`config.mk`:
```
export PLATFORM = asap7
export DESIGN_NAME = fifo_read_arbiter
export DESIGN_NICKNAME = d
export VERILOG_FILES = /design/src/rtl/fifo_read_arbiter.sv
export SDC_FILE = /design/constraint.sdc
export NUM_CORES = 1
export LEC_CHECK = 0
export BUFFER_PORTS_ARGS = -buffer_cell BUFx2_ASAP7_75t_R
export CORE_MARGIN = 1
export CORE_UTILIZATION = 50
export CORNER = TC
export DETAILED_ROUTE_END_ITERATION = 10
export PLACE_DENSITY = 0.73
export SETUP_SLACK_MARGIN = 5.0
export SLEW_MARGIN = 5
export SYNTH_ARGS = -nofsm -noshare
export SYNTH_HDL_FRONTEND = slang
export SYNTH_SLANG_ARGS = --single-unit
```
`constraint.sdc`:
```
# times in ps, capacitances in fF
create_clock -name rclk -period 297 [get_ports rclk]
set_input_delay 44.55 -clock rclk [delete_from_list [all_inputs] [get_ports rclk]]
set_output_delay 44.55 -clock rclk [all_outputs]
set_load 10 [all_outputs]
```
`src/rtl/fifo_read_arbiter.sv`:
```
// Round-robin burst scheduler sharing one FIFO read port among NREQ consumers; returned words
// appear RD_LAT+1 cycles after their rinc, tagged with the owner. An empty FIFO stalls the grant.
module fifo_read_arbiter #(
  parameter int NREQ   = 4,
  parameter int DWIDTH = 8,
  parameter int BURST  = 4,
  parameter int RD_LAT = 1,
  parameter int IDW    = $clog2(NREQ)
) (
  input  logic              rclk,
  input  logic              rrst,
  input  logic [NREQ-1:0]   req_i,
  input  logic              fifo_empty_i,
  input  logic [DWIDTH-1:0] fifo_rdata_i,
  output logic              fifo_rinc_o,
  output logic [NREQ-1:0]   gnt_o,
  output logic              out_valid_o,
  output logic [DWIDTH-1:0] out_data_o,
  output logic [IDW-1:0]    out_id_o,
  output logic              busy_o
);

  localparam int CW = $clog2(BURST + 1);

  typedef enum logic {ST_IDLE, ST_BURST} state_t;

  state_t            state;
  logic [IDW-1:0]    owner;
  logic [IDW-1:0]    last_owner;
  logic [IDW-1:0]    cand;
  logic [IDW-1:0]    nxt_owner;
  logic              found;
  logic [CW-1:0]     cnt;
  logic              issue;
  logic [RD_LAT-1:0] vld_sr;
  logic [IDW-1:0]    id_sr [RD_LAT];

  // Search starts just past the previous owner and wraps, so the lowest offset wins.
  always_comb begin
    cand      = last_owner;
    nxt_owner = last_owner;
    found     = 1'b0;
    for (int i = 0; i < NREQ; i++) begin
      cand = (cand == IDW'(NREQ - 1)) ? '0 : cand + IDW'(1);
      if (req_i[cand] && !found) begin
        nxt_owner = cand;
        found     = 1'b1;
      end
    end
  end

  assign issue       = ~rrst & (state == ST_BURST) & req_i[owner] & ~fifo_empty_i;
  assign fifo_rinc_o = issue;
  assign gnt_o       = (~rrst && state == ST_BURST) ? (NREQ'(1) << owner) : '0;
  assign busy_o      = ~rrst & ((state == ST_BURST) | (|vld_sr) | out_valid_o);

  always_ff @(posedge rclk) begin
    if (rrst) begin
      state      <= ST_IDLE;
      owner      <= '0;
      cnt        <= '0;
      last_owner <= IDW'(NREQ - 1);
    end else begin
      case (state)
        ST_IDLE: begin
          if (found) begin
            owner <= nxt_owner;
            cnt   <= '0;
            state <= ST_BURST;
          end
        end
        ST_BURST: begin
          if (issue)
            cnt <= cnt + CW'(1);
          if (!req_i[owner] || (issue && cnt == CW'(BURST - 1))) begin
            state      <= ST_IDLE;
            last_owner <= owner;
          end
        end
        default: state <= ST_IDLE;
      endcase
    end
  end

  // Return path: tags ride alongside the read latency; reset drops anything in flight.
  always_ff @(posedge rclk) begin
    if (rrst) begin
      vld_sr      <= '0;
      out_valid_o <= 1'b0;
      out_data_o  <= '0;
      out_id_o    <= '0;
      for (int i = 0; i < RD_LAT; i++)
        id_sr[i] <= '0;
    end else begin
      vld_sr[0] <= issue;
      id_sr[0]  <= owner;
      for (int i = 1; i < RD_LAT; i++) begin
        vld_sr[i] <= vld_sr[i-1];
        id_sr[i]  <= id_sr[i-1];
      end
      out_valid_o <= vld_sr[RD_LAT-1];
      if (vld_sr[RD_LAT-1]) begin
        out_data_o <= fifo_rdata_i;
        out_id_o   <= id_sr[RD_LAT-1];
      end
    end
  end

endmodule

```
==> results of run 1 <==
## per-stage QoR
step	total power, mW	setup WS, ps	instance area (um2)	utilization	hold slack [ps]
floorplan	0.154	13.2	16.6	-	56.6
global placement	0.159	34.6	19.5	0.600	58.2
detailed placement	0.160	29.5	19.5	0.600	59.3
CTS	0.204	5.78	20.5	0.631	7.51
global route	0.214	6.47	20.9	0.645	5.33
finish	0.208	13.9	20.9	0.645	8.38
## cells by family (layout without fill, tap and decap cells)
group                  count (synthesis)  after routing
DFF                                   22             22
buffers and inverters                 37             76
and+or+nand+nor                       47             47
AOI/OAI and AO/OA                     33             33
## cell type report
class,instances,area [um2],area share
inverters,28,1.22,0.0585
multi-input cells,80,8.22,0.393
repair buffers,44,3.48,0.167
flip-flops and latches,22,6.43,0.307
well taps,42,1.22,0.0585
clock buffers,4,0.335,0.0160
## power by group
| part | switching [mW] | internal, mW |
|---|---|---|
| sequential | 0.00577 | 0.0960 |
| combinational | 0.0352 | 0.0273 |
| clock | 0.0267 | 0.0166 |
| total | 0.0677 | 0.140 |
## flip-flops by register name (all words and copies together), names as in the netlist
signal,flops
cnt,3
vld_sr,1
out_data_o,8
last_owner,2
owner,2
id_sr,2
state,1
out_valid_o,1
out_id_o,2
## timing repair
action / 4_1_cts / 5_1_grt
hold buffers: 0 / 0
gates resized for setup: 5 / 1
hold endpoints to repair: 0 / 0
pin swaps: 3 / 2
setup endpoints to repair: 1 / 2
setup buffers: 5 / 5
## final timing paths
path | startpoint | to
setup / recovery | owner[0] | gnt_o[3]
hold / removal | rrst | cnt[0]
setup reg to reg | owner[0] | cnt[1]
hold reg to reg | cnt[1] | cnt[1]
## per-layer routing
metal / track usage / part of all wire
M7: 0 / 0
M6: 0 / 0
M5: 0.0262 / 0.048
M4: 0.0280 / 0.10
M3: 0.123 / 0.46
M2: 0.142 / 0.39
## worst register-to-register path, delay by kind of cell, from the launching register on
family / cells / stage delay (ps)
and+or+nand+nor: 2 / 56
buffers and inverters: 1 / 26
AOI/OAI and AO/OA: 3 / 101
DFF: 1 / 75
## Yosys cell counts, drive strengths merged, types with 2 or more instances
| library cell | instances | area (um2) |
|---|---|---|
| AND2 | 2 | 0.175 |
| AND3 | 11 | 0.962 |
| AO21 | 6 | 0.525 |
| AOI21 | 2 | 0.233 |
| BUF | 9 | 0.889 |
| DFFHQN | 22 | 6.42 |
| INV | 28 | 1.22 |
| NAND2 | 14 | 1.22 |
| NOR2 | 7 | 0.612 |
| NOR3 | 3 | 0.481 |
| OA21 | 3 | 0.306 |
| OA211 | 16 | 1.87 |
| OAI21 | 4 | 0.467 |
| OR3 | 4 | 0.350 |
| OR4 | 5 | 0.539 |
==> summary.txt, run 1 <==
Global route
  – First-pass GRT wire length: 502 um
  – Number of global-route vias before repair: about 1200
  – Total routing usage reported by global routing: 0.0647
  – Largest net degree at the start of global routing: 22
  – Leftover overflow at the end of global routing: 0

Floorplanning
  – Number of placement rows: 21
  – Y dimension of the die: slightly below 8 um
  – Initial cell density of the core: 0.512
  – Ports: 32
  – Die span in x: 7.77 um
  – Core area: ~32 um2
  – Area enclosed by the die boundary: 60.3 um2

Critical path
  – Dominant delay contributor by cell family on the critical path: flip-flops
  – Crit-path slowest cell: DFFHQNx2_ASAP7_75t_R
  – Delay of the slowest cell on the worst path: 78 ps
  – WP depth: 4
  – R2R Setup Slk: between 20 and 30 ps
  – R2R cell count: 6
  – CP most frequent cell: BUFx3_ASAP7_75t_R
  – Critical path fanouts, max: 6
  – CP cell instances: BUFx3, OR4x2, INVx1, BUFx3
  – Data required, critical path: around 250 ps
  – Critical path data arrival time: approximately 240 ps
  – Crit path launch type: register
  – Sort of element at the end of the critical path: output port
  – Buffers plus inverters on the worst setup path: 3
  – Worst setup path category: reg2out

Timing
  – Crit path time final: around 280 ps
  – Slew at the pin closest to its max-slew limit: roughly 80 ps
  – Sum of negative setup slack: 0 ps
  – Part of the cycle the worst path needs: 0.953
  – Count of final max-slew check failures: 0
  – FMAX: around 3500 MHz
  – Final Hold Viols: 0
  – Worst-case headroom to the max-slew limit: 0.742
  – Total setup violations reported at the end of the flow: 0
  – Setup Skew: between 3 and 4 ps
  – Unrepaired setup endpoints after global routing: false

Yosys
  – Xor/xnor cell area share of the yosys netlist: 0
  – Synthesized area per cell: between 0.1 and 0.15 um2
  – Async set-or-reset flop fraction in the synthesized netlist: 0
  – Fraction of the mapped netlist area in compound gates: 0.220
  – Count of cell types in the netlist: 21
  – Commonest register cell after synthesis: DFFHQNx1_ASAP7_75t_R
  – Adder-Cell Fraction of Synth Area: 0
  – Number of flip-flops and latches in the synthesized netlist: 22
  – Dominant combinational cell family by area after synthesis: simple AND/OR/NAND/NOR gates
  – Synth warnings: 1
  – Number of nets in the synthesized netlist: ~150
  – Area share of and/or/nand/nor cells after synthesis: 0.267
  – Netlist area before placement: about 17 um2
  – Gate Count Post-Synth: approximately 140
  – Register area share after synthesis: 0.386

Power
  – Leakage power figure: ~19 nW
  – Pwr/cell area: 9930 mW/mm2
  – Maximum vdd drop: 6360 uV

Routing
  – Antenna violation net count after detailed routing: 0
  – Average wire length per cell after detail routing: 1.41 um
  – Post-route M2 wirelength: 121 um
  – Wire length after detailed routing: 311 um
  – Routed length on M3: 142 um
  – M4 routed wirelength: 32 um
  – Detailed-router iteration count before antenna repair: 2
  – Routed vias: approximately 1300
  – Initial DRC count: about 50
  – Residual DRC count: 0
  – Vias per std cell: slightly below 6

Flow run
  – Max-Cap Viols: 0

Place
  – Final RePlAce weighted congestion: about 0.5
  – Half-perimeter wire length after placement: roughly 220 um
  – Port buffer count: 31
  – Instance count after placement with tap cells included: about 200

Final layout
  – Non-filler cells, final: 220
  – Area grow syn2layout: 25.9%
  – Number of filler instances in the final layout: between 150 and 200
  – Ratio of cells with drive above 1 in the final layout: 0.421
  – Most frequent standard cell in the layout excluding fill and tap cells: BUFx2_ASAP7_75t_R
  – # diodes: 0
  – Most frequent cells in the layout: BUFx2_ASAP7_75t_R, INVx1_ASAP7_75t_R, DFFHQNx1_ASAP7_75t_R, OA211x2_ASAP7_75t_R
  – Layout net count: between 150 and 200

Clock tree
  – Worst-path clk slew: approximately 37 ps
  – Buffer levels on the longest clock path: 2
  – CTS tree: done
  – CTS buffer count: 3
  – Clock Latency Late Sink: around 48 ps
  – Num Clock Sinks: 22
  – Clock root buffer: BUFx2_ASAP7_75t_R
  – Maximum level of the CTS H-tree: 1

Worst hold path
  – HP Class: in2reg
  – Number of cells on the worst hold path: 2

Run status
  – Status: finished, final reports clean
(Power assumes the default switching activity.)
==> inputs of run 2 (changes only) <==
BUFFER_PORTS_ARGS = not set   (was -buffer_cell BUFx2_ASAP7_75t_R)
DONT_BUFFER_PORTS = 1   (was not set)
PLACE_DENSITY = 0.65   (was 0.73)
==> run 2 against run 1 <==
Via count fell by 13%. First-iteration DRC count decreased by 63%. Clock power is 18% lower.
==> summary.txt, run 2 (synthesis gave the netlist of run 1 again) <==
Flow run
  – Max-Cap Viols: 0

Critical path
  – CP cell instances: NAND2x1, OA211x2, NOR3x2, BUFx4f
  – Worst R2R End: cnt[1]
  – Buffers plus inverters on the worst setup path: 1
  – Crit path launch type: register
  – Data required, critical path: approximately 250 ps
  – Worst setup path category: reg2out
  – R2R Setup Slk: 45 ps
  – Worst flop-to-flop path startpoint: owner[1]
  – Delay of the slowest cell on the worst path: approximately 75 ps
  – R2R cell count: 5
  – Critical path data arrival time: 237 ps
  – Critical path fanouts, max: 5
  – Crit-path slowest cell: DFFHQNx2_ASAP7_75t_R
  – Dominant delay contributor by cell family on the critical path: flip-flops
  – Sort of element at the end of the critical path: output port

Place
  – Worst-case setup slack after placement: roughly 35 ps
  – Half-perimeter wire length after placement: 217 um
  – Port buffer count: 0
  – Placement-stage cell area: between 15 and 20 um2
  – Final RePlAce weighted congestion: between 0.5 and 0.6

Timing
  – Worst-case headroom to the max-slew limit: 0.697
  – Slew at the pin closest to its max-slew limit: between 90 and 100 ps
  – Setup Skew: ~4.2 ps
  – Final setup margin: between 15 and 20 ps
  – Sum of negative setup slack: 0 ps
  – Total setup violations reported at the end of the flow: 0
  – Crit path time final: about 280 ps
  – Hold Worst Slack: between 6 and 7 ps
  – Count of final max-slew check failures: 0
  – FMAX: roughly 3500 MHz
  – Part of the cycle the worst path needs: 0.949
  – Unrepaired setup endpoints after global routing: false
  – Final Hold Viols: 0

Routing
  – Routed length on M3: 130 um
  – Initial DRC count: 18
  – Detailed-router iteration count before antenna repair: 2
  – Routed vias: between 1000 and 1500
  – Post-route M2 wirelength: ~100 um
  – Residual DRC count: 0
  – Average wire length per cell after detail routing: approximately 1.6 um
  – Vias per std cell: ~6
  – Antenna violation net count after detailed routing: 0
  – M4 routed wirelength: between 30 and 40 um
  – Wire length after detailed routing: approximately 280 um

Global route
  – First-pass GRT wire length: ~460 um
  – Largest net degree at the start of global routing: 22
  – Leftover overflow at the end of global routing: 0
  – Number of global-route vias before repair: between 1000 and 1500
  – Total routing usage reported by global routing: 0.0606

Final layout
  – Most frequent cells in the layout: INVx1_ASAP7_75t_R, DFFHQNx1_ASAP7_75t_R, OA211x2_ASAP7_75t_R, NAND2x1_ASAP7_75t_R, AND3x1_ASAP7_75t_R
  – Ratio of cells with drive above 1 in the final layout: 0.271
  – Max reg flops: 8
  – # diodes: 0
  – Number of filler instances in the final layout: 189
  – Area grow syn2layout: 8.07%
  – Largest registers: out_data_o: 8 flops, cnt: 3 flops
  – Register bank with the most flops: out_data_o
  – Sequential standard cell area: about 6.4 um2
  – Fin area: 18.0 um2
  – Area taken by multi-input logic gates: around 8 um2
  – Final core occ: 0.553
  – Most frequent standard cell in the layout excluding fill and tap cells: INVx1_ASAP7_75t_R
  – Layout net count: about 160

Floorplanning
  – Number of placement rows: 21
  – Die span in x: 7.77 um
  – Core area: about 32 um2
  – Initial cell density of the core: 0.512
  – Y dimension of the die: a little under 8 um
  – Area enclosed by the die boundary: between 60 and 70 um2
  – Ports: 32

Power
  – Power Internal: 0.125 mW
  – Clock power share: 0.191
  – Net switching share of the total power: 0.330
  – Logic pwr share: 0.261
  – Sequential fraction of design power: 0.548
  – Net Sw Power: 0.0615 mW
  – Maximum vdd drop: 4800 uV
  – Pwr/cell area: ~10000 mW/mm2
  – Leakage power figure: roughly 15 nW

Worst hold path
  – Worst min-delay path endpoint: out_data_o[2]
  – HP Class: in2reg
  – Number of cells on the worst hold path: 1
  – Min-delay src: fifo_rdata_i[2]

Run status
  – Status: finished, final reports clean

Clock tree
  – Maximum level of the CTS H-tree: 1
  – Num Clock Sinks: 22
  – Clock root buffer: BUFx2_ASAP7_75t_R
  – CTS buffer count: 3
  – Worst-path clk slew: 36 ps
  – Buffer levels on the longest clock path: 2
  – CTS tree: done
  – Clock Latency Late Sink: around 47 ps
==> run 2: power by group through the flow <==
stage | Sequential, mW | Clock [mW] | Combinational (mW)
6_report | 0.102 | 0.0357 | 0.0488
5_1_grt | 0.103 | 0.0382 | 0.0508
4_1_cts | 0.102 | 0.0367 | 0.0489
3_5_place_dp | 0.107 | 0 | 0.0447
3_3_place_gp | 0.107 | 0 | 0.0445
2_1_floorplan | 0.104 | 0 | 0.0495
==> run 2: worst register-to-register path: stages, from the launching register on <==
cell and delay [ps]:
DFFHQNx1_ASAP7_75t_R 68, INVx1_ASAP7_75t_R 19, OA211x2_ASAP7_75t_R 53, OR4x1_ASAP7_75t_R 47, OA211x2_ASAP7_75t_R 41, AOI21x1_ASAP7_75t_R 13
==> run 2: how the worst max path moves through the flow <==
stage / startpoint / endpoint / slack, ps / cells past startpoint
final: owner[0] / fifo_rinc_o / 15 / 4
after global routing: owner[0] / fifo_rinc_o / 7 / 4
after CTS: owner[0] / gnt_o[3] / 6 / 3
after detailed placement: owner[1] / cnt[1] / 35 / 5
after global placement: owner[1] / cnt[1] / 40 / 5
after floorplan: owner[1] / cnt[2] / 13 / 6
==> run 2: final cells by class <==
| class | instances | area share |
|---|---|---|
| Tap cell | 42 | 0.0682 |
| Multi-Input combinational cell | 80 | 0.458 |
| Inverter | 28 | 0.0690 |
| Clock buffer | 3 | 0.0122 |
| Timing Repair Buffer | 7 | 0.0349 |
| Sequential cell | 22 | 0.358 |
==> run 2: timing repair <==
action | in CTS | in global routing
hold buffers | 1 | 0
resized for setup | 3 | 1
endpoints found under the hold margin | 5 | 0
pin swaps | 3 | 0
setup endpoints to repair | 1 | 1
setup buffers | 3 | 0
==> run 2: through the flow <==
stage	total power, mW	instances
after floorplan	0.154	139
after global placement	0.151	175
after detailed placement	0.152	175
after CTS	0.188	182
after global routing	0.192	182
final	0.187	182
==> run 2: per-layer routing <==
metal / vias up / part of all wire / GRT usage
M1: 461 / - / -
M2: 570 / 0.35 / 0.120
M3: 66 / 0.46 / 0.119
M4: 15 / 0.12 / 0.0315
M5: 0 / 0.057 / 0.0276
M6: 0 / 0 / 0
M7: - / 0 / 0
==> inputs of run 3 (changes only) <==
ABC_CLOCK_PERIOD_IN_PS = 260   (was not set)
clock period = 260 ps   (was 297 ps; I/O delays follow)
==> run 3 against run 2 <==
The run now ends with setup timing unresolved. Clock skew is 0.77 ps lower. Global-route usage up 0.25 points. Critical path depth stayed put. Sequential cell count stayed put. Sequential share of layout area down 4.5 points. Combinational power increased by 55%. Register-to-register slack got worse by 48 ps. Wire length increased by 9.2%. Via count is 12% higher. Core utilization up 7.7 points. Critical path type unchanged.
==> summary.txt, run 3 (synthesis gave the netlist of run 1 again) <==
Final layout
  – # diodes: 0
  – Final core occ: 0.631
  – Most frequent cells in the layout: INVx1_ASAP7_75t_R, DFFHQNx1_ASAP7_75t_R, OA211x2_ASAP7_75t_R, NAND2x1_ASAP7_75t_R
  – Most frequent standard cell in the layout excluding fill and tap cells: INVx1_ASAP7_75t_R
  – Register bank with the most flops: out_data_o
  – Area grow syn2layout: 23.2%
  – Max reg flops: 8
  – Largest registers: out_data_o: 8 flops, cnt: 3 flops
  – Ratio of cells with drive above 1 in the final layout: 0.391
  – Non-filler cells, final: between 200 and 250
  – Fin area: around 20 um2
  – Number of filler instances in the final layout: 176
  – Layout net count: approximately 180

Clock tree
  – Num Clock Sinks: 22
  – Worst-path clk slew: about 35 ps
  – CTS tree: done
  – CTS buffer count: 3
  – Maximum level of the CTS H-tree: 1
  – Buffer levels on the longest clock path: 2
  – Clock root buffer: BUFx2_ASAP7_75t_R
  – Clock Latency Late Sink: approximately 46 ps

Critical path
  – Critical path data arrival time: between 200 and 250 ps
  – Worst setup path category: reg2out
  – Critical path fanouts, max: 6
  – Crit-path slowest cell: DFFHQNx1_ASAP7_75t_R
  – Delay of the slowest cell on the worst path: 76 ps
  – Data required, critical path: between 200 and 250 ps
  – Sort of element at the end of the critical path: output port
  – Crit path launch type: register
  – CP cell instances: NAND2x1, OA211x2, NOR3x2, BUFx6f

Floorplanning
  – Area enclosed by the die boundary: ~60 um2
  – Die span in x: about 7.8 um
  – Core area: 32.5 um2
  – Number of placement rows: 21
  – Y dimension of the die: slightly below 8 um
  – Ports: 32
  – Initial cell density of the core: 0.512

Power
  – Net switching share of the total power: 0.324
  – Clock power share: 0.175
  – Pwr/cell area: between 10000 and 15000 mW/mm2
  – Total power consumption of the routed design: about 0.23 mW
  – Logic pwr share: 0.327
  – Sequential fraction of design power: 0.498
  – Maximum vdd drop: between 6000 and 7000 uV
  – Power Internal: between 0.15 and 0.2 mW
  – Net Sw Power: 0.0750 mW
  – Leakage power figure: about 19 nW

Global route
  – Number of global-route vias before repair: roughly 1100
  – Largest net degree at the start of global routing: 22
  – Total routing usage reported by global routing: 0.0630
  – Leftover overflow at the end of global routing: 0
  – First-pass GRT wire length: ~480 um

Timing
  – Hold Worst Slack: 6.25 ps
  – Setup Skew: ~3.4 ps
  – Total setup violations reported at the end of the flow: 2
  – Unrepaired setup endpoints after global routing: true
  – Final Hold Viols: 0
  – Part of the cycle the worst path needs: 1.02
  – Crit path time final: between 200 and 300 ps
  – FMAX: 3790 MHz
  – Count of final max-slew check failures: 0
  – Final setup margin: -4.04 ps
  – Worst-case headroom to the max-slew limit: 0.695
  – Sum of negative setup slack: -6.55 ps
  – Slew at the pin closest to its max-slew limit: between 90 and 100 ps

Worst hold path
  – HP Class: in2reg

Routing
  – Residual DRC count: 0
  – Wire length after detailed routing: about 310 um
  – Vias per std cell: between 6 and 7
  – Initial DRC count: 33
  – Average wire length per cell after detail routing: approximately 1.5 um
  – Routed vias: approximately 1200
  – Detailed-router iteration count before antenna repair: 2
  – Antenna violation net count after detailed routing: 0

Place
  – Final RePlAce weighted congestion: about 0.49
  – Instance count after placement with tap cells included: 179
  – Half-perimeter wire length after placement: 222 um
  – Placement-stage cell area: approximately 18 um2
  – Port buffer count: 0
  – Worst-case setup slack after placement: 6.72 ps

Run status
  – Status: finished, violations left
  – Violations in the final reports: setup timing

Flow run
  – Max-Cap Viols: 0
==> run 3: worst paths after layout <==
kind | startpoint | to | slack [ps] | cells after the start
setup reg to reg | owner[0] | cnt[1] | -3 | 6
hold reg to reg | cnt[1] | cnt[1] | 60 | 1
setup / recovery | owner[0] | fifo_rinc_o | -4 | 4
hold / removal | rrst | cnt[0] | 6 | 2
==> run 3: power by group through the flow <==
stage	combinational (mW)	sequential (mW)	clock, mW
after floorplan	0.0574	0.119	0
after global placement	0.0578	0.120	0
after detailed placement	0.0583	0.120	0
after CTS	0.0668	0.115	0.0415
after global routing	0.0784	0.116	0.0441
final	0.0755	0.115	0.0405
==> run 3: layout make-up <==
| cell class | count | area [um2] | area share |
|---|---|---|---|
| multi-input cells | 80 | 8.60 | 0.420 |
| flip-flops and latches | 22 | 6.42 | 0.313 |
| repair buffers | 28 | 2.73 | 0.133 |
| inverters | 28 | 1.28 | 0.0627 |
| well taps | 42 | 1.22 | 0.0598 |
| clock buffers | 3 | 0.219 | 0.0107 |
==> run 3: worst max-delay path, delay by kind of cell, from the launching register on <==
kind / cells / cell delay (ps)
compound gates: 1 / 45
simple gates: 2 / 30
flops: 1 / 76
buf+inv: 1 / 25
==> run 3: what timing repair did <==
action	CTS	global route
gates cloned	0	0
setup endpoints to repair	6	9
pin swaps	7	5
hold buffers	1	8
resized for setup	9	9
setup buffers	6	6
endpoints found under the hold margin	5	8
==> run 3: metal layers <==
layer  wire [um]  share of wire  global-route usage  vias to the layer above
M7             0              0                   0                        -
M6             0              0                   0                        0
M5            10          0.032              0.0174                        0
M4            29          0.094              0.0280                       15
M3           153           0.50               0.127                       68
M2           116           0.38               0.135                      655
M1             -              -                   -                      503
